--- src/rtl/seven_segment_scanner_if.sv ---
`default_nettype none
// ============================================================================
// Module      : seven_segment_scanner_if
// Description : Bundle between the firmware-facing register logic (master)
//               and the seven-segment scan controller (slave).
//               wr_en/wr_addr/wr_data : shadow register write port
//               commit                : request shadow -> active at frame end
//               commit_pending        : a commit is waiting for frame end
//               segments              : decoded segments, bit0=a .. bit6=g
//               digit_en              : one-hot digit enable
//               frame_done            : one-cycle pulse at end of a scan
//               brightness            : PWM duty (only with
//                                       SEVEN_SEGMENT_SCANNER_BRIGHTNESS_EN)
// Revision    : 1.0 - initial release
// ============================================================================
interface seven_segment_scanner_if #(
    parameter int ADDR_W = 2
);
    localparam int NUM_DIGITS = 2 ** ADDR_W;

    logic                  wr_en;
    logic [ADDR_W-1:0]     wr_addr;
    logic [3:0]            wr_data;
    logic                  commit;
    logic                  commit_pending;
    logic [6:0]            segments;
    logic [NUM_DIGITS-1:0] digit_en;
    logic                  frame_done;
`ifdef SEVEN_SEGMENT_SCANNER_BRIGHTNESS_EN
    logic [3:0]            brightness;
`endif

    modport master (
`ifdef SEVEN_SEGMENT_SCANNER_BRIGHTNESS_EN
        output brightness,
`endif
        output wr_en, wr_addr, wr_data, commit,
        input  commit_pending, segments, digit_en, frame_done
    );

    modport slave (
`ifdef SEVEN_SEGMENT_SCANNER_BRIGHTNESS_EN
        input  brightness,
`endif
        input  wr_en, wr_addr, wr_data, commit,
        output commit_pending, segments, digit_en, frame_done
    );
endinterface
`default_nettype wire

--- src/rtl/seven_segment_scanner.sv ---
`default_nettype none
// ============================================================================
// Module      : seven_segment_scanner
// Description : Time-multiplexed seven-segment scan controller with
//               double-buffered digit registers, blanking gaps between
//               digits and frame-aligned commit of new values.
// Ports       : clock - system clock (rising edge)
//               reset - asynchronous, active-high reset
//               bus   - seven_segment_scanner_if.slave (write port, commit,
//                       segments, digit_en, frame_done, commit_pending)
// Options     : SEVEN_SEGMENT_SCANNER_BRIGHTNESS_EN adds a 4-bit PWM
//               brightness control on the segment outputs.
// Revision    : 1.0 - initial release
// ============================================================================
module seven_segment_scanner #(
    parameter int ADDR_W       = 2,
    parameter int REFRESH_DIV  = 1000,
    parameter int BLANK_CYCLES = 8,
    parameter int CNT_W        = 16
) (
    input  wire logic               clock,
    input  wire logic               reset,
    seven_segment_scanner_if.slave  bus
);
    localparam int NUM_DIGITS = 2 ** ADDR_W;

    localparam logic [0:0] c_st_blank = 1'b0;
    localparam logic [0:0] c_st_show  = 1'b1;

    localparam logic [CNT_W-1:0]  c_blank_last = CNT_W'(BLANK_CYCLES - 1);
    localparam logic [CNT_W-1:0]  c_show_last  = CNT_W'(REFRESH_DIV - 1);
    localparam logic [ADDR_W-1:0] c_last_idx   = {ADDR_W{1'b1}};

    logic [0:0]                       r_state;
    logic [CNT_W-1:0]                 r_cnt;
    logic [ADDR_W-1:0]                r_idx;
    logic [NUM_DIGITS-1:0][3:0]       r_shadow;
    logic [NUM_DIGITS-1:0][3:0]       r_active;
    logic                             r_pending;
    logic [6:0]                       r_segments;
    logic [NUM_DIGITS-1:0]            r_digit_en;
    logic                             r_frame_done;

    logic [0:0]                       w_state_nx;
    logic [CNT_W-1:0]                 w_cnt_nx;
    logic [ADDR_W-1:0]                w_idx_nx;
    logic                             w_frame_end;
    logic                             w_frame_done_nx;
    logic [6:0]                       w_seg_nx;
    logic [NUM_DIGITS-1:0]            w_den_nx;

`ifdef SEVEN_SEGMENT_SCANNER_BRIGHTNESS_EN
    logic [3:0]                       r_pwm;
    logic [3:0]                       w_pwm_nx;
    assign w_pwm_nx = r_pwm + 4'd1;
`endif

    function automatic logic [6:0] f_decode(input logic [3:0] v);
        logic [6:0] s;
        case (v)
            4'h0: s = 7'h3F;  4'h1: s = 7'h06;  4'h2: s = 7'h5B;  4'h3: s = 7'h4F;
            4'h4: s = 7'h66;  4'h5: s = 7'h6D;  4'h6: s = 7'h7D;  4'h7: s = 7'h07;
            4'h8: s = 7'h7F;  4'h9: s = 7'h6F;  4'hA: s = 7'h77;  4'hB: s = 7'h7C;
            4'hC: s = 7'h39;  4'hD: s = 7'h5E;  4'hE: s = 7'h79;  default: s = 7'h71;
        endcase
        return s;
    endfunction

    // Current cycle is the last lit cycle of the last digit.
    assign w_frame_end = (r_state == c_st_show) && (r_cnt == c_show_last) &&
                         (r_idx == c_last_idx);

    // Next-state logic. Outputs are registered from the next state so that
    // they line up with the state register cycle for cycle.
    always_comb begin
        w_state_nx = r_state;
        w_cnt_nx   = r_cnt + CNT_W'(1);
        w_idx_nx   = r_idx;
        if (r_state == c_st_blank) begin
            if (r_cnt == c_blank_last) begin
                w_state_nx = c_st_show;
                w_cnt_nx   = '0;
            end
        end else begin
            if (r_cnt == c_show_last) begin
                w_state_nx = c_st_blank;
                w_cnt_nx   = '0;
                // NUM_DIGITS is a power of two, so the increment wraps.
                w_idx_nx   = r_idx + ADDR_W'(1);
            end
        end
    end

    always_comb begin
        w_seg_nx        = '0;
        w_den_nx        = '0;
        w_frame_done_nx = (w_state_nx == c_st_show) && (w_cnt_nx == c_show_last) &&
                          (w_idx_nx == c_last_idx);
        if (w_state_nx == c_st_show) begin
            // The transfer edge always leads into BLANK, so r_active is
            // already settled whenever a digit is about to be lit.
            w_seg_nx = f_decode(r_active[w_idx_nx]);
            w_den_nx = {{(NUM_DIGITS-1){1'b0}}, 1'b1} << w_idx_nx;
        end
`ifdef SEVEN_SEGMENT_SCANNER_BRIGHTNESS_EN
        if (w_pwm_nx >= bus.brightness) begin
            w_seg_nx = '0;
        end
`endif
    end

    always_ff @(posedge clock or posedge reset) begin
        if (reset) begin
            r_state      <= c_st_blank;
            r_cnt        <= '0;
            r_idx        <= '0;
            r_shadow     <= '0;
            r_active     <= '0;
            r_pending    <= 1'b0;
            r_segments   <= '0;
            r_digit_en   <= '0;
            r_frame_done <= 1'b0;
        end else begin
            r_state      <= w_state_nx;
            r_cnt        <= w_cnt_nx;
            r_idx        <= w_idx_nx;
            r_segments   <= w_seg_nx;
            r_digit_en   <= w_den_nx;
            r_frame_done <= w_frame_done_nx;
            if (bus.wr_en) begin
                r_shadow[bus.wr_addr] <= bus.wr_data;
            end
            // Non-blocking copy: a write on the transfer cycle stays in shadow.
            if (w_frame_end) begin
                if (r_pending || bus.commit) begin
                    r_active <= r_shadow;
                end
                r_pending <= 1'b0;
            end else if (bus.commit) begin
                r_pending <= 1'b1;
            end
        end
    end

`ifdef SEVEN_SEGMENT_SCANNER_BRIGHTNESS_EN
    always_ff @(posedge clock or posedge reset) begin
        if (reset) begin
            r_pwm <= '0;
        end else begin
            r_pwm <= w_pwm_nx;
        end
    end
`endif

    assign bus.segments       = r_segments;
    assign bus.digit_en       = r_digit_en;
    assign bus.frame_done     = r_frame_done;
    assign bus.commit_pending = r_pending;

endmodule
`default_nettype wire
--- src/flat_wrapper.sv ---
// flat-port wrapper written by rule: the top's interface ports become plain ports
module seven_segment_scanner_flat 
#(
    parameter int ADDR_W       = 2,
    parameter int REFRESH_DIV  = 1000,
    parameter int BLANK_CYCLES = 8,
    parameter int CNT_W        = 16
)
  (clock, reset, bus_wr_en, bus_wr_addr, bus_wr_data, bus_commit, bus_commit_pending, bus_segments, bus_digit_en, bus_frame_done);
  seven_segment_scanner_if #(.ADDR_W(ADDR_W)) bus_i ();
  input  wire logic clock;
  input  wire logic reset;
  input wire logic [$bits(bus_i.wr_en)-1:0] bus_wr_en;
  input wire logic [$bits(bus_i.wr_addr)-1:0] bus_wr_addr;
  input wire logic [$bits(bus_i.wr_data)-1:0] bus_wr_data;
  input wire logic [$bits(bus_i.commit)-1:0] bus_commit;
  output wire logic [$bits(bus_i.commit_pending)-1:0] bus_commit_pending;
  output wire logic [$bits(bus_i.segments)-1:0] bus_segments;
  output wire logic [$bits(bus_i.digit_en)-1:0] bus_digit_en;
  output wire logic [$bits(bus_i.frame_done)-1:0] bus_frame_done;
  assign bus_i.wr_en = bus_wr_en;
  assign bus_i.wr_addr = bus_wr_addr;
  assign bus_i.wr_data = bus_wr_data;
  assign bus_i.commit = bus_commit;
  assign bus_commit_pending = bus_i.commit_pending;
  assign bus_segments = bus_i.segments;
  assign bus_digit_en = bus_i.digit_en;
  assign bus_frame_done = bus_i.frame_done;
  seven_segment_scanner #(.ADDR_W(ADDR_W), .REFRESH_DIV(REFRESH_DIV), .BLANK_CYCLES(BLANK_CYCLES), .CNT_W(CNT_W)) u_core (.clock(clock), .reset(reset), .bus(bus_i));
endmodule
--- config.mk ---
export PLATFORM = asap7
export DESIGN_NAME = seven_segment_scanner_flat
export DESIGN_NICKNAME = d
export VERILOG_FILES = /design/src/rtl/seven_segment_scanner_if.sv /design/src/rtl/seven_segment_scanner.sv /design/src/flat_wrapper.sv
export SDC_FILE = /design/constraint.sdc
export NUM_CORES = 1
export LEC_CHECK = 0
export BUFFER_PORTS_ARGS = -buffer_cell BUFx4_ASAP7_75t_R
export CORE_MARGIN = 1
export CORE_UTILIZATION = 40
export CORNER = BC
export DETAILED_ROUTE_END_ITERATION = 8
export GPL_ROUTABILITY_DRIVEN = 0
export HOLD_SLACK_MARGIN = 15.0
export PLACE_DENSITY_LB_ADDON = 0.25
export REMOVE_ABC_BUFFERS = 1
export SLEW_MARGIN = 10
export SYNTH_ARGS = -nofsm -noshare
export SYNTH_HDL_FRONTEND = slang
export SYNTH_SLANG_ARGS = --single-unit
export TNS_END_PERCENT = 30
--- constraint.sdc ---
# times in ps, capacitances in fF
create_clock -name clock -period 367 [get_ports clock]
set_input_delay 18.35 -clock clock [delete_from_list [all_inputs] [get_ports clock]]
set_output_delay 18.35 -clock clock [all_outputs]
set_load 5 [all_outputs]
# Word-level counts from Yosys, hierarchy flattened
# Memories as Yosys holds them, arrays and structs flattened.
# Cells that the tools add are included.
[word_totals]
ff_bits = 64
rom_bits = 112
input_bits = 10
output_inout_bits = 13
word_cells = 52
n_memories = 1
[classes]
addsub = 2
n_lt_le_gt_ge = 3
eq_ne = 5
shift = 1
mux = 17
n_reduce_logical = 8
[memory_table]
columns = ["memory", "depth", "word_bits", "rd", "rd_clocked_by_memory_dff", "wr", "line", "text"]
rows = [
  ["(name not given)", 16, 7, 1, 0, 0, "seven_segment_scanner.sv:60", "case (v)"],
]
[op_table]
columns = ["cell", "n"]
rows = [
  ["16-bit 2-to-1 mux", 3],
  ["16-bit by 10-bit == test with 1-bit output (second input constant)", 2],
  ["16-bit by 1-bit adder with 16-bit output (second input constant)", 1],
  ["16-bit bitwise mux", 1],
  ["16-bit by 3-bit == test with 1-bit output (second input constant)", 1],
  ["4-bit 2-to-1 mux", 3],
  ["4-bit binary-select mux with 2-bit select", 1],
  ["4-bit demux with 2-bit select", 1],
  ["7-bit 2-to-1 mux", 1],
  ["2-bit by 3-bit < comparator with 1-bit output (second input constant)", 2],
  ["1-bit logical AND", 5],
  ["1-bit 2-to-1 mux", 5],
  ["2-bit == test (second input constant)", 2],
  ["2-bit 2-to-1 mux", 2],
  ["1-bit by 2-bit << shifter with 4-bit output (first input constant)", 1],
  ["2-bit by 1-bit adder with 2-bit output (second input constant)", 1],
  ["2-bit by 1-bit >= comparator with 1-bit output (second input constant)", 1],
  ["2-bit AND reduction", 1],
  ["2-bit nonzero test", 1],
  ["1-bit logical OR", 1],
]

# Logic depth before layout (Yosys ltp)
# Gate-level depths: netlist (run 1).
# An unclocked memory read counts as a cell.
[logic_depth]
ltp_word = 7
ltp_mapped = 10
ltp_nobuf = 7

# Worst setup path before layout (run 1)
# No wires, ideal clock.
[synth_timing]
kind = "register to register"
startpoint = "register u_core.r_cnt[0]"
endpoint = "register u_core.r_frame_done, in the netlist u_core.bus.frame_done"
setup_ps = 14.9
arrival_ps = 254.4
required_ps = 352.1
setup_slack_ps = 97.6
stages_incl_launch_ff = 8
n_path_buf = 0
period_less_slack_ps = 269.4
path_cell_list = "DFFASRHQNx1 > OR5x1 > OR3x1 > OR2x2 > XOR2x2 > AND4x1 > AND5x1 > AND5x2"
[synth_via]
elab_chain_cells = 6
elab_cells_between_ends = 15
cone_classes = "1 x add/sub; 4 x eq/ne; 8 x mux; 2 x reduce/logical"
[synth_lines]
columns = ["element", "line", "text"]
rows = [
  ["from (decl)", "seven_segment_scanner.sv:35", "logic [CNT_W-1:0] r_cnt;"],
  ["from (signal assigned)", "seven_segment_scanner.sv:125", "r_cnt <= w_cnt_nx;"],
  ["16-bit by 1-bit adder with 16-bit output, or another cell as far along", "seven_segment_scanner.sv:77", "w_cnt_nx = r_cnt + CNT_W'(1);"],
  ["16-bit 2-to-1 mux, on equally long branches", "seven_segment_scanner.sv:80, seven_segment_scanner.sv:85", ""],
  ["16-bit 2-to-1 mux", "seven_segment_scanner.sv:79", "if (r_state == c_st_blank) begin"],
  ["16-bit by 10-bit == test with 1-bit output", "seven_segment_scanner.sv:97", "w_frame_done_nx = (w_state_nx == c_st_show) && (w_cnt_nx == c_show_last) &&"],
  ["1-bit logical AND", "seven_segment_scanner.sv:97", ""],
  ["1-bit logical AND (*)", "seven_segment_scanner.sv:97", ""],
  ["via u_core.w_frame_done_nx", "seven_segment_scanner.sv:48", "logic w_frame_done_nx;"],
  ["to (signal assigned)", "seven_segment_scanner.sv:129", "r_frame_done <= w_frame_done_nx;"],
  ["to (decl)", "seven_segment_scanner.sv:42", "logic r_frame_done;"],
]
# Mark *: on every way through the listed nets, which the timed path passes. The rest lies on a longest branch.
# A chain may end at the register's enable or synchronous reset.

# Worst setup path in the final report (run 1)
# Ends and elaborated chain as after synthesis.

==> qor.log, run 1 <==
[status] result of the run finished clean
[timing] hold violation count in the final report 0
[timing] Final setup viols 0
[critical_path] critical path cell sequence OR5x1 -> OR3x1 -> OR2x2 -> XOR2x2 -> AND4x1 -> AND5x1 -> AND5x2
[yosys] most common cell in the synthesized netlist DFFASRHQNx1_ASAP7_75t_R
[cells_and_area] register area 24.26 sq um
[cts] CTS Root Buffer Type BUFx4_ASAP7_75t_R
[cells_and_area] number of antenna cells inserted 0
[place] Port Buffer Count 22
[cells_and_area] final layout net count 433
[timing] final critical-path required period 281.3 ps
[cts] number of sinks handled by clock tree synthesis 64
[route] post-route ant nets 0
[cts] CTS HTree Levels 3
[yosys] top-area cell type share of the netlist area 48.29%
[cells_and_area] combined area of the multi-input logic cells 23.42 sq um
[timing] Final Slew Violations 0
[cells_and_area] non-filler instance count after layout 508
[route] DRT iter0 DRCs 66
[cells_and_area] fill cell total of the finished layout 620
[timing] setup repair after global routing missed its margin false
[grt] first-pass GRT wire length 1365 um
[yosys] biggest area contributors in the synthesized netlist DFFASRHQNx1_ASAP7_75t_R 48%, NAND2x1_ASAP7_75t_R 5.6%, OA21x2_ASAP7_75t_R 5.5%
[yosys] most common library cells after synthesis 64 x DFFASRHQNx1_ASAP7_75t_R, 32 x INVx1_ASAP7_75t_R, 32 x NAND2x1_ASAP7_75t_R, 27 x OA21x2_ASAP7_75t_R, 25 x AND2x2_ASAP7_75t_R
[timing] setup skew after layout 2.512 ps
[pwr] Worst VDD drop 4.820 mV
[cts] number of gates given a new drive strength after cts 0
[route] wire length reported by the detailed router 794 um
[route] DRC Markers 0
[yosys] Warnings, synthesis 1
[route] total via count in the routed design 3122
[yosys] area of the mapped netlist 50.24 sq um
[cts] clock latency at the later pin of the worst-skew pair 46 ps
[critical_path] worst endpoint data arrival time 313 ps
[route] wire length per cell after detailed routing 1.563 um
[yosys] Netlist cell types 42
[die] total number of placement rows 41
[grt] All-Layer GR Usage 5.949%
[yosys] average cell area after synthesis 0.1532 sq um
[worst_hold_path] WHS Path Cells 4
[timing] Max Clock Freq 3.555 GHz
[yosys] primary flip-flop cell chosen by synthesis mapping DFFASRHQNx1_ASAP7_75t_R
[timing] Rel. slew slack 36.24%
[yosys] cell count after synthesis 328
[die] initial core utilization 40.60%
[critical_path] start of the worst register-to-register path u_core.r_cnt[0]
[route] vias per inst 6.146
[critical_path] CP max-delay cell DFFASRHQNx1_ASAP7_75t_R
[cts] worst-case clock buffer depth 2
[route] routed length on M3 395 um
[cells_and_area] fraction of the core area covered by cells at the end of the flow 47.96%
[die] chip height 13.21 um
[cts] TritonCTS buffer count 9
[worst_hold_path] hold path start bus_wr_addr[0]
[critical_path] kind of end point of the critical path flop
[critical_path] critical path launch point type flop
[critical_path] Crit Path Category reg2reg
[yosys] post-synthesis register bit count 64
[pwr] power per standard cell area 8269 nW/um^2
[route] wire length on M2 337 um
[cells_and_area] layout overhead on the synthesized area 18.11%
[flow_run] max capacitance violation total 0
[cts] clock transition time at the flip-flop clock pins of the worst setup and hold paths 16 ps
[timing] worst slew pin tran 204.0 ps
[worst_hold_path] terminating pin of the worst hold path u_core.r_shadow[3]
[grt] total congestion overflow 0
[critical_path] setup slack on the worst flop-to-flop path 86 ps
[pwr] Pleak 32.81 nW
[critical_path] worst-path fanout max 6
[timing] final cycle utilization of the critical path 76.65%
[grt] largest net degree at the start of global routing 65
[cts] TritonCTS clock tree done
[yosys] proportion of register bits with asynchronous set or reset after synthesis 100.0%
[timing] Final TNS setup 0 ps
[die] Total Die Area 174.4 sq um
[place] HPWL after detailed placement 575 um
[critical_path] R2R Path End u_core.bus.frame_done
[place] Cells after DPL 483
[critical_path] maximum cell stage delay along the critical path 62 ps
[cells_and_area] share of cells above drive strength 1 33.57%
[critical_path] required time reported for the critical path endpoint 398 ps
[grt] vias in the first global route 2860
[yosys] Synth area leader DFFASRHQNx1_ASAP7_75t_R
[die] horizontal die dimension 13.21 um
[route] WL M4 42 um
[die] I/O pin total 23
[route] number of detailed-route iterations in the first pass 3
[yosys] portion of the post-synthesis area used by sequential elements 48.29%
[critical_path] Worst Reg-to-Reg Cells 7
[die] placeable core region 123.7 sq um
[worst_hold_path] path class of the lowest-slack min-delay path in2reg
kinds of logic (layout without fill, tap and decap cells):
family	Yosys count	count (layout)	share of synthesized area [%]
adders and majority gates	1	1	0.2612
DFF	64	64	48.29
xor gates and xnor gates	12	12	3.860
buffers and inverters	45	80	5.020
and+or+nand+nor	128	128	24.75
other	1	64	0.08706
AOI/OAI and AO/OA	77	77	17.73
metal layers:
layer	track usage [%]	share of wire (%)	vias up
M7	0	0	-
M5	2.273	2.4	0
M4	1.785	5.3	20
M6	0	0	0
M2	13.81	42	1764
M1	-	-	1238
M3	11.46	50	100
flip-flops by register name (all words and copies together), names as in the netlist:
signal / count
u_core.bus.frame_done: 1
u_core.r_shadow: 16
u_core.bus.digit_en: 4
u_core.r_idx: 2
u_core.bus.commit_pending: 1
u_core.bus.segments: 7
u_core.r_state: 1
u_core.r_cnt: 16
u_core.r_active: 16
where the power goes:
group	internal, W	leakage, nW	switching, W	total (W)
Sequential	0.000214	7.54	0.0000107	0.000224
Combinational	0.0000206	23.6	0.0000222	0.0000428
Clock	0.000133	1.65	0.0000909	0.000224
Total	0.000367	32.8	0.000124	0.000491
worst max path at each step:
stage,start,to,slack [ps],cells past startpoint
finish,u_core.r_cnt[0],u_core.bus.frame_done,86,7
global route,u_core.r_cnt[0],u_core.bus.frame_done,81,7
CTS,u_core.r_cnt[0],u_core.bus.frame_done,86,7
detailed placement,u_core.r_cnt[0],u_core.bus.frame_done,90,7
global placement,u_core.r_cnt[0],u_core.bus.frame_done,93,7
floorplan,u_core.r_idx[1],u_core.bus.segments[0],91,7
through the flow:
step | total power [W] | instance area (sq um) | hold WS (ps) | setup WS [ps]
after floorplan | 0.0002623 | 51.88 | 22.79 | 91.24
after global placement | 0.0002695 | 56.61 | 40.45 | 92.68
after detailed placement | 0.0002699 | 56.61 | 40.91 | 89.92
after CTS | 0.0004944 | 59.34 | 15.54 | 86.45
after global routing | 0.0005051 | 59.34 | 16.17 | 80.66
final | 0.0004907 | 59.34 | 16.16 | 85.68
final cells by class:
class / count / share of cell area [%]
flip-flops and latches: 64 / 40.88
multi-input cells: 218 / 39.46
repair buffers: 34 / 5.283
tie cells: 64 / 4.717
well taps: 82 / 4.029
clock buffers: 13 / 3.120
inverters: 32 / 2.383
clock inverters: 1 / 0.1229
critical path, delay by kind of cell, from the launching register on:
family	cells	cell delay (ps)
simple gates	6	179
flops	1	62
xor+xnor	1	24
cell usage in the layout (no fill, tap or decap), types with 2 or more instances in the layout:
cell and count:
DFFASRHQNx1_ASAP7_75t_R 64, TIEHIx1_ASAP7_75t_R 64, NAND2x1_ASAP7_75t_R 32, INVx1_ASAP7_75t_R 31
BUFx4_ASAP7_75t_R 31, OA21x2_ASAP7_75t_R 27, AND2x2_ASAP7_75t_R 25, AOI21x1_ASAP7_75t_R 15
OR3x1_ASAP7_75t_R 13, BUFx2_ASAP7_75t_R 11, NOR2x1_ASAP7_75t_R 10, OR2x2_ASAP7_75t_R 10
AO21x1_ASAP7_75t_R 9, AND3x1_ASAP7_75t_R 9, OA211x2_ASAP7_75t_R 9, OAI21x1_ASAP7_75t_R 8
XOR2x2_ASAP7_75t_R 7, OR4x1_ASAP7_75t_R 7, AND4x1_ASAP7_75t_R 6, XNOR2x2_ASAP7_75t_R 4
AND5x1_ASAP7_75t_R 4, BUFx12_ASAP7_75t_R 4, AOI221x1_ASAP7_75t_R 3, NAND3x1_ASAP7_75t_R 2
AO221x1_ASAP7_75t_R 2
what timing repair did:
| item | in CTS | in global routing |
|---|---|---|
| hold buffers | 11 | 0 |
| endpoints found under the hold margin | 17 | 0 |
| endpoints found under the setup margin | 0 | 0 |
| setup buffers | 0 | 0 |
(Power assumes the default switching activity.)
==> run 2, diff against run 1 <==
==> constraint.sdc (replaced) <==
# times in ps, capacitances in fF
create_clock -name clock -period 285 [get_ports clock]
set_input_delay 14.25 -clock clock [delete_from_list [all_inputs] [get_ports clock]]
set_output_delay 14.25 -clock clock [all_outputs]
set_load 5 [all_outputs]
==> run 2 against run 1 <==
Non-clock buffer count grew 19. Register-to-register slack lost 75 ps. First-iteration DRC count shrank 45%. Die area is the same. Sequential power grew 29%. Cell count grew 4.1%. Flip-flop and latch count is the same. Clock skew grew 0.65 ps. Sequential share of layout area shrank 0.82 points. Critical path type unchanged.
==> qor.log, run 2 (same netlist as run 1, synthesis figures left out) <==
[grt] All-Layer GR Usage 6.077% [+0.13 points]
[critical_path] maximum cell stage delay along the critical path 62 ps [about the same]
[place] Placed Area 57.40 sq um [+1.4%]
[worst_hold_path] path class of the lowest-slack min-delay path in2async
[route] wire length per cell after detailed routing 1.552 um [-0.70%]
[timing] final cycle utilization of the critical path 96.16% [+20 points]
[cts] TritonCTS clock tree done
[route] post-route ant nets 0 [unchanged]
[timing] Rel. slew slack 35.27% [-0.97 points]
[cells_and_area] share of cells above drive strength 1 36.69% [+3.1 points]
[cts] postcts setup bufs 0 [unchanged]
[cells_and_area] post-layout instance area 60.55 sq um [+2.0%]
[cells_and_area] leading cell types in the layout, fill and taps excluded 64 x DFFASRHQNx1_ASAP7_75t_R, 64 x TIEHIx1_ASAP7_75t_R, 32 x NAND2x1_ASAP7_75t_R
[die] initial core utilization 40.60% [unchanged]
[die] total number of placement rows 41 [unchanged]
[critical_path] Worst Reg-to-Reg Cells 7 [unchanged]
[cells_and_area] fill cell total of the finished layout 648 [+4.5%]
[cts] number of sinks handled by clock tree synthesis 64 [unchanged]
[critical_path] critical path cell sequence NOR3x2 -> AND3x4 -> NAND2x1 -> XNOR2x2 -> AO21x1 -> OR4x1 -> OA211x2
[grt] total congestion overflow 0 [unchanged]
[cells_and_area] register area 24.26 sq um [unchanged]
[timing] hold violation count in the final report 0 [unchanged]
[critical_path] R2R Path End u_core.bus.segments[0]
[die] horizontal die dimension 13.21 um [unchanged]
[critical_path] worst-path fanout max 10 [+4]
[timing] final critical-path required period 274.1 ps [-7.261 ps]
[cells_and_area] number of antenna cells inserted 0 [unchanged]
[cells_and_area] fraction of the core area covered by cells at the end of the flow 48.93% [+0.98 points]
[cts] TritonCTS buffer count 9 [unchanged]
[timing] worst slew pin tran 207.1 ps [+3.096 ps]
[cells_and_area] final layout net count 452 [+4.4%]
[critical_path] worst endpoint data arrival time 316 ps [+4 ps]
[pwr] Pleak 34.17 nW [+4.2%]
[place] HPWL after detailed placement 592.9 um [+3.1%]
[route] number of detailed-route iterations in the first pass 4 [+1]
[critical_path] start of the worst register-to-register path u_core.r_cnt[0]
[place] Port Buffer Count 22 [unchanged]
[timing] setup repair after global routing missed its margin false
[timing] Final setup viols 0 [unchanged]
[route] wire length reported by the detailed router 821 um [+3.4%]
[die] chip height 13.21 um [unchanged]
[critical_path] setup slack on the worst flop-to-flop path 11 ps [-75 ps]
[cts] CTS HTree Levels 3 [unchanged]
[pwr] Worst VDD drop 3.818 mV [-21%]
[timing] setup skew after layout 3.161 ps [+0.6488 ps]
[timing] Final TNS setup 0 ps [unchanged]
[grt] largest net degree at the start of global routing 65 [unchanged]
[cells_and_area] Regs by FF count u_core.r_active (16), u_core.r_cnt (16), u_core.r_shadow (16)
[grt] first-pass GRT wire length 1390 um [+1.8%]
[pwr] power per standard cell area 9758 nW/um^2 [+18%]
[critical_path] required time reported for the critical path endpoint 327 ps [-71 ps]
[timing] Final Slew Violations 0 [unchanged]
[die] placeable core region 123.7 sq um [unchanged]
[die] Total Die Area 174.4 sq um [unchanged]
[cts] worst-case clock buffer depth 2 [unchanged]
[flow_run] max capacitance violation total 0 [unchanged]
[timing] Max Clock Freq 3.649 GHz [+2.6%]
[critical_path] CP max-delay cell DFFASRHQNx1_ASAP7_75t_R
[critical_path] kind of end point of the critical path flop
[cts] clock transition time at the flip-flop clock pins of the worst setup and hold paths 18 ps [+3 ps]
[critical_path] critical path launch point type flop
[grt] vias in the first global route 2993 [+4.7%]
[route] vias per inst 6.119 [-0.43%]
[route] total via count in the routed design 3237 [+3.7%]
[status] result of the run finished clean
[cells_and_area] layout overhead on the synthesized area 20.52%
[route] DRT iter0 DRCs 36 [-45%]
[cells_and_area] combined area of the multi-input logic cells 23.42 sq um [unchanged]
[critical_path] Crit Path Category reg2reg
[cts] CTS Root Buffer Type BUFx4_ASAP7_75t_R
[route] DRC Markers 0 [unchanged]
[cts] clock latency at the later pin of the worst-skew pair 47 ps [about the same]
[die] I/O pin total 23 [unchanged]
run 2: worst max path at each step:
stage,cells past startpoint,endpoint,slack (ps),from
after floorplan,7,u_core.bus.segments[0],9,u_core.r_idx[1]
after global placement,7,u_core.bus.frame_done,19,u_core.r_cnt[0]
after detailed placement,7,u_core.bus.frame_done,16,u_core.r_cnt[0]
after CTS,7,u_core.bus.frame_done,13,u_core.r_cnt[0]
after global routing,7,u_core.bus.segments[0],4,u_core.r_cnt[1]
final,7,u_core.bus.segments[0],11,u_core.r_cnt[0]
run 2: per-stage QoR:
step / total power [W] / hold slack [ps] / setup slack (ps) / instances
global route: 0.0006089 / 20.80 / 4.455 / 529
CTS: 0.0005943 / 20.77 / 12.83 / 529
finish: 0.0005909 / 18.35 / 10.94 / 529
global placement: 0.0003470 / 36.89 / 18.84 / 492
detailed placement: 0.0003476 / 36.99 / 15.65 / 492
floorplan: 0.0003377 / 18.69 / 9.240 / 378
run 2: power breakdown:
| part | switching [W] | internal, W | leakage, nW |
|---|---|---|---|
| Combinational | 0.0000302 | 0.0000307 | 25.4 |
| Sequential | 0.0000139 | 0.000274 | 7.54 |
| Clock | 0.000137 | 0.000104 | 1.23 |
| Total | 0.000181 | 0.000410 | 34.2 |
run 2: cell type report:
class	count	area share, %
sequential	64	40.07
multi-input combinational	218	38.67
timing repair buffer	53	7.681
tie	64	4.623
tap	82	3.949
inverter	32	2.336
clock buffer	10	1.806
clock inverter	6	0.8668
run 2: metal layers:
metal  wire (um)  part of all wire [%]  global-route usage [%]
M2           336                    41                   13.80
M3           421                    51                   12.07
M4            43                   5.2                   1.650
M5            19                   2.3                   2.366
M6             0                     0                       0
M7             0                     0                       0
run 2: worst max-delay path: cells and delay by family, from the launching register on:
kind	cells	cell delay (ps)
AND/OR/NAND/NOR	4	103
flip-flops	1	62
AO/OA/AOI/OAI	2	67
XOR/XNOR	1	34
run 2: what timing repair did:
action | 4_1_cts | 5_1_grt
hold buffers | 21 | 0
endpoints found under the hold margin | 17 | 0
endpoints found under the setup margin | 0 | 0
gates resized for setup | 0 | 0
==> run 3, diff against run 2 <==
--- a/config.mk
+++ b/config.mk
@@ -13,7 +13,6 @@
 export GPL_ROUTABILITY_DRIVEN = 0
 export HOLD_SLACK_MARGIN = 15.0
 export PLACE_DENSITY_LB_ADDON = 0.25
-export REMOVE_ABC_BUFFERS = 1
 export SLEW_MARGIN = 10
 export SYNTH_ARGS = -nofsm -noshare
 export SYNTH_HDL_FRONTEND = slang
==> run 3 against run 2 <==
Cell count increased by 0.19%. Fmax is 0.97% higher. Combinational power barely moved. Critical path type unchanged. Die area is the same. Flip-flop and latch count is the same. Largest power group unchanged. Count of clock-buffer cells in the layout increased by 3. Highest routed layer unchanged. Sequential power hardly changed.
==> qor.log, run 3 (same netlist as run 1, synthesis figures left out) <==
[cts] number of sinks handled by clock tree synthesis 64 [unchanged]
[grt] largest net degree at the start of global routing 65 [unchanged]
[cells_and_area] number of antenna cells inserted 0 [unchanged]
[timing] hold violation count in the final report 0 [unchanged]
[route] total via count in the routed design 3198 [-1.2%]
[cells_and_area] layout overhead on the synthesized area 20.95%
[route] wire length per cell after detailed routing 1.528 um [-1.5%]
[pwr] post-layout power 0.0006026 W [+2.0%]
[critical_path] dominant delay contributor by cell family on the critical path simple AND/OR/NAND/NOR gates
[place] Port Buffer Count 22 [unchanged]
[cts] number of hold-repair buffers added at the cts stage 22 [+4.8%]
[timing] Max Clock Freq 3.684 GHz [+0.97%]
[critical_path] Bufs and invs on worst path 0 [unchanged]
[timing] setup repair after global routing missed its margin false
[route] DRC Markers 0 [unchanged]
[cts] CTS HTree Levels 3 [unchanged]
[timing] setup skew after layout 2.700 ps [-0.4616 ps]
[status] result of the run finished clean
[pwr] Worst VDD drop 4.308 mV [+13%]
[route] vias per inst 6.034 [-1.4%]
[die] initial core utilization 40.60% [unchanged]
[critical_path] maximum cell stage delay along the critical path 60 ps [-2 ps]
[critical_path] kind of end point of the critical path flop
[critical_path] required time reported for the critical path endpoint 317 ps [-11 ps]
[critical_path] worst-path fanout max 5 [-5]
[flow_run] max capacitance violation total 0 [unchanged]
[route] number of detailed-route iterations in the first pass 3 [-1]
[cts] TritonCTS buffer count 9 [unchanged]
[cts] postcts setup bufs 0 [unchanged]
[timing] worst slew pin tran 207.2 ps [+0.05734 ps]
[die] horizontal die dimension 13.21 um [unchanged]
[worst_hold_path] path class of the lowest-slack min-delay path in2async
[die] chip height 13.21 um [unchanged]
[cells_and_area] Regs by FF count u_core.r_active (16), u_core.r_cnt (16), u_core.r_shadow (16)
[critical_path] worst endpoint data arrival time 303 ps [-13 ps]
[critical_path] critical path launch point type flop
[pwr] Pleak 34.40 nW [+0.67%]
[cells_and_area] leading cell types in the layout, fill and taps excluded 64 x DFFASRHQNx1_ASAP7_75t_R, 64 x TIEHIx1_ASAP7_75t_R, 32 x NAND2x1_ASAP7_75t_R
[cts] clock transition time at the flip-flop clock pins of the worst setup and hold paths 16 ps [-2 ps]
[timing] Rel. slew slack 35.25% [about the same]
[route] wire length reported by the detailed router 810 um [-1.3%]
[timing] Final TNS setup 0 ps [unchanged]
[timing] final critical-path required period 271.4 ps [-2.637 ps]
[critical_path] R2R Path End u_core.bus.frame_done
[timing] Final Slew Violations 0 [unchanged]
[cts] worst-case clock buffer depth 2 [unchanged]
[grt] total congestion overflow 0 [unchanged]
[die] Total Die Area 174.4 sq um [unchanged]
[cts] clock latency at the later pin of the worst-skew pair 46 ps [about the same]
[critical_path] critical path cell sequence OR5x1 -> OR3x1 -> OR2x2 -> XOR2x2 -> AND4x1 -> AND5x1 -> AND5x2
[timing] Final setup viols 0 [unchanged]
[critical_path] Crit. Startpoint u_core.r_cnt[1]
[critical_path] start of the worst register-to-register path u_core.r_cnt[1]
[grt] first-pass GRT wire length 1365 um [-1.8%]
[critical_path] setup slack on the worst flop-to-flop path 14 ps [+3 ps]
[pwr] power per standard cell area 9916 nW/um^2 [+1.6%]
[critical_path] CP max-delay cell DFFASRHQNx1_ASAP7_75t_R
[cts] number of gates given a new drive strength after cts 0 [unchanged]
[grt] vias in the first global route 2965 [-0.94%]
[cells_and_area] final layout net count 454 [+0.44%]
[critical_path] Crit Path Category reg2reg
[cts] TritonCTS clock tree done
[die] total number of placement rows 41 [unchanged]
[die] I/O pin total 23 [unchanged]
[grt] All-Layer GR Usage 5.999% [-0.079 points]
[place] HPWL after detailed placement 598.6 um [+0.96%]
[route] DRT iter0 DRCs 72 [+100%]
[cells_and_area] fill cell total of the finished layout 646 [-0.31%]
[critical_path] Worst Reg-to-Reg Cells 7 [unchanged]
[cts] CTS Root Buffer Type BUFx4_ASAP7_75t_R
[route] post-route ant nets 0 [unchanged]
[timing] final cycle utilization of the critical path 95.24% [-0.93 points]
[die] placeable core region 123.7 sq um [unchanged]
[cells_and_area] share of cells above drive strength 1 36.83% [+0.14 points]
[run 3: changes by cell type in the layout (fill, tap and decap cells not counted)]
cell                previous run  this run
BUFx12_ASAP7_75t_R             0         2
BUFx2_ASAP7_75t_R             21        24
BUFx3_ASAP7_75t_R             10        11
BUFx8_ASAP7_75t_R              1         0
INVx4_ASAP7_75t_R              2         0
INVx5_ASAP7_75t_R              2         0
[run 3: how the worst max path moves through the flow]
stage,cells after the start,slack [ps],end
final,7,14,u_core.bus.frame_done
after global routing,7,7,u_core.bus.segments[0]
after CTS,7,14,u_core.bus.frame_done
after detailed placement,7,18,u_core.bus.segments[0]
after global placement,7,21,u_core.bus.frame_done
after floorplan,7,16,u_core.bus.frame_done
[run 3: where the power goes]
group,internal [W],total (W),leakage (nW),switching [W]
combinational,0.0000309,0.0000610,25.5,0.0000301
sequential,0.000275,0.000289,7.54,0.0000138
clock,0.000135,0.000253,1.33,0.000118
[run 3: per-stage QoR]
step | worst slack (ps) | utilization, % | std cells | cell area (sq um) | hold WS [ps]
finish | 13.58 | 49.11 | 530 | 60.77 | 19.67
global route | 6.712 | 49.11 | 530 | 60.77 | 21.84
CTS | 13.67 | 49.11 | 530 | 60.77 | 21.73
detailed placement | 18.40 | 46.46 | 493 | 57.49 | 37.00
global placement | 20.51 | 46.46 | 493 | 57.49 | 36.88
floorplan | 15.61 | - | 391 | 53.00 | 18.69
[run 3: cell type report]
cell class,count,area [sq um],area share (%)
Multi-Input combinational cell,218,23.42,38.53
Clock inverter,2,0.1458,0.2399
Timing Repair Buffer,55,4.811,7.917
Tie cell,64,2.799,4.607
Clock buffer,13,1.531,2.519
Tap cell,82,2.391,3.935
Inverter,32,1.414,2.327
Sequential cell,64,24.26,39.92
[run 3: worst reg2reg max path: stages (launching register included)]
cell	delay, ps
DFFASRHQNx1_ASAP7_75t_R	60
OR5x1_ASAP7_75t_R	42
OR3x1_ASAP7_75t_R	29
OR2x2_ASAP7_75t_R	20
XOR2x2_ASAP7_75t_R	25
AND4x1_ASAP7_75t_R	21
AND5x1_ASAP7_75t_R	31
AND5x2_ASAP7_75t_R	30
[run 3: routing by layer]
layer | GRT usage, % | vias to the layer above | routed length, um
M6 | 0 | 0 | 0
M2 | 13.50 | 1788 | 339
M7 | 0 | - | 0
M5 | 2.601 | 0 | 24
M1 | - | 1282 | -
M4 | 2.102 | 25 | 49
M3 | 11.46 | 103 | 396
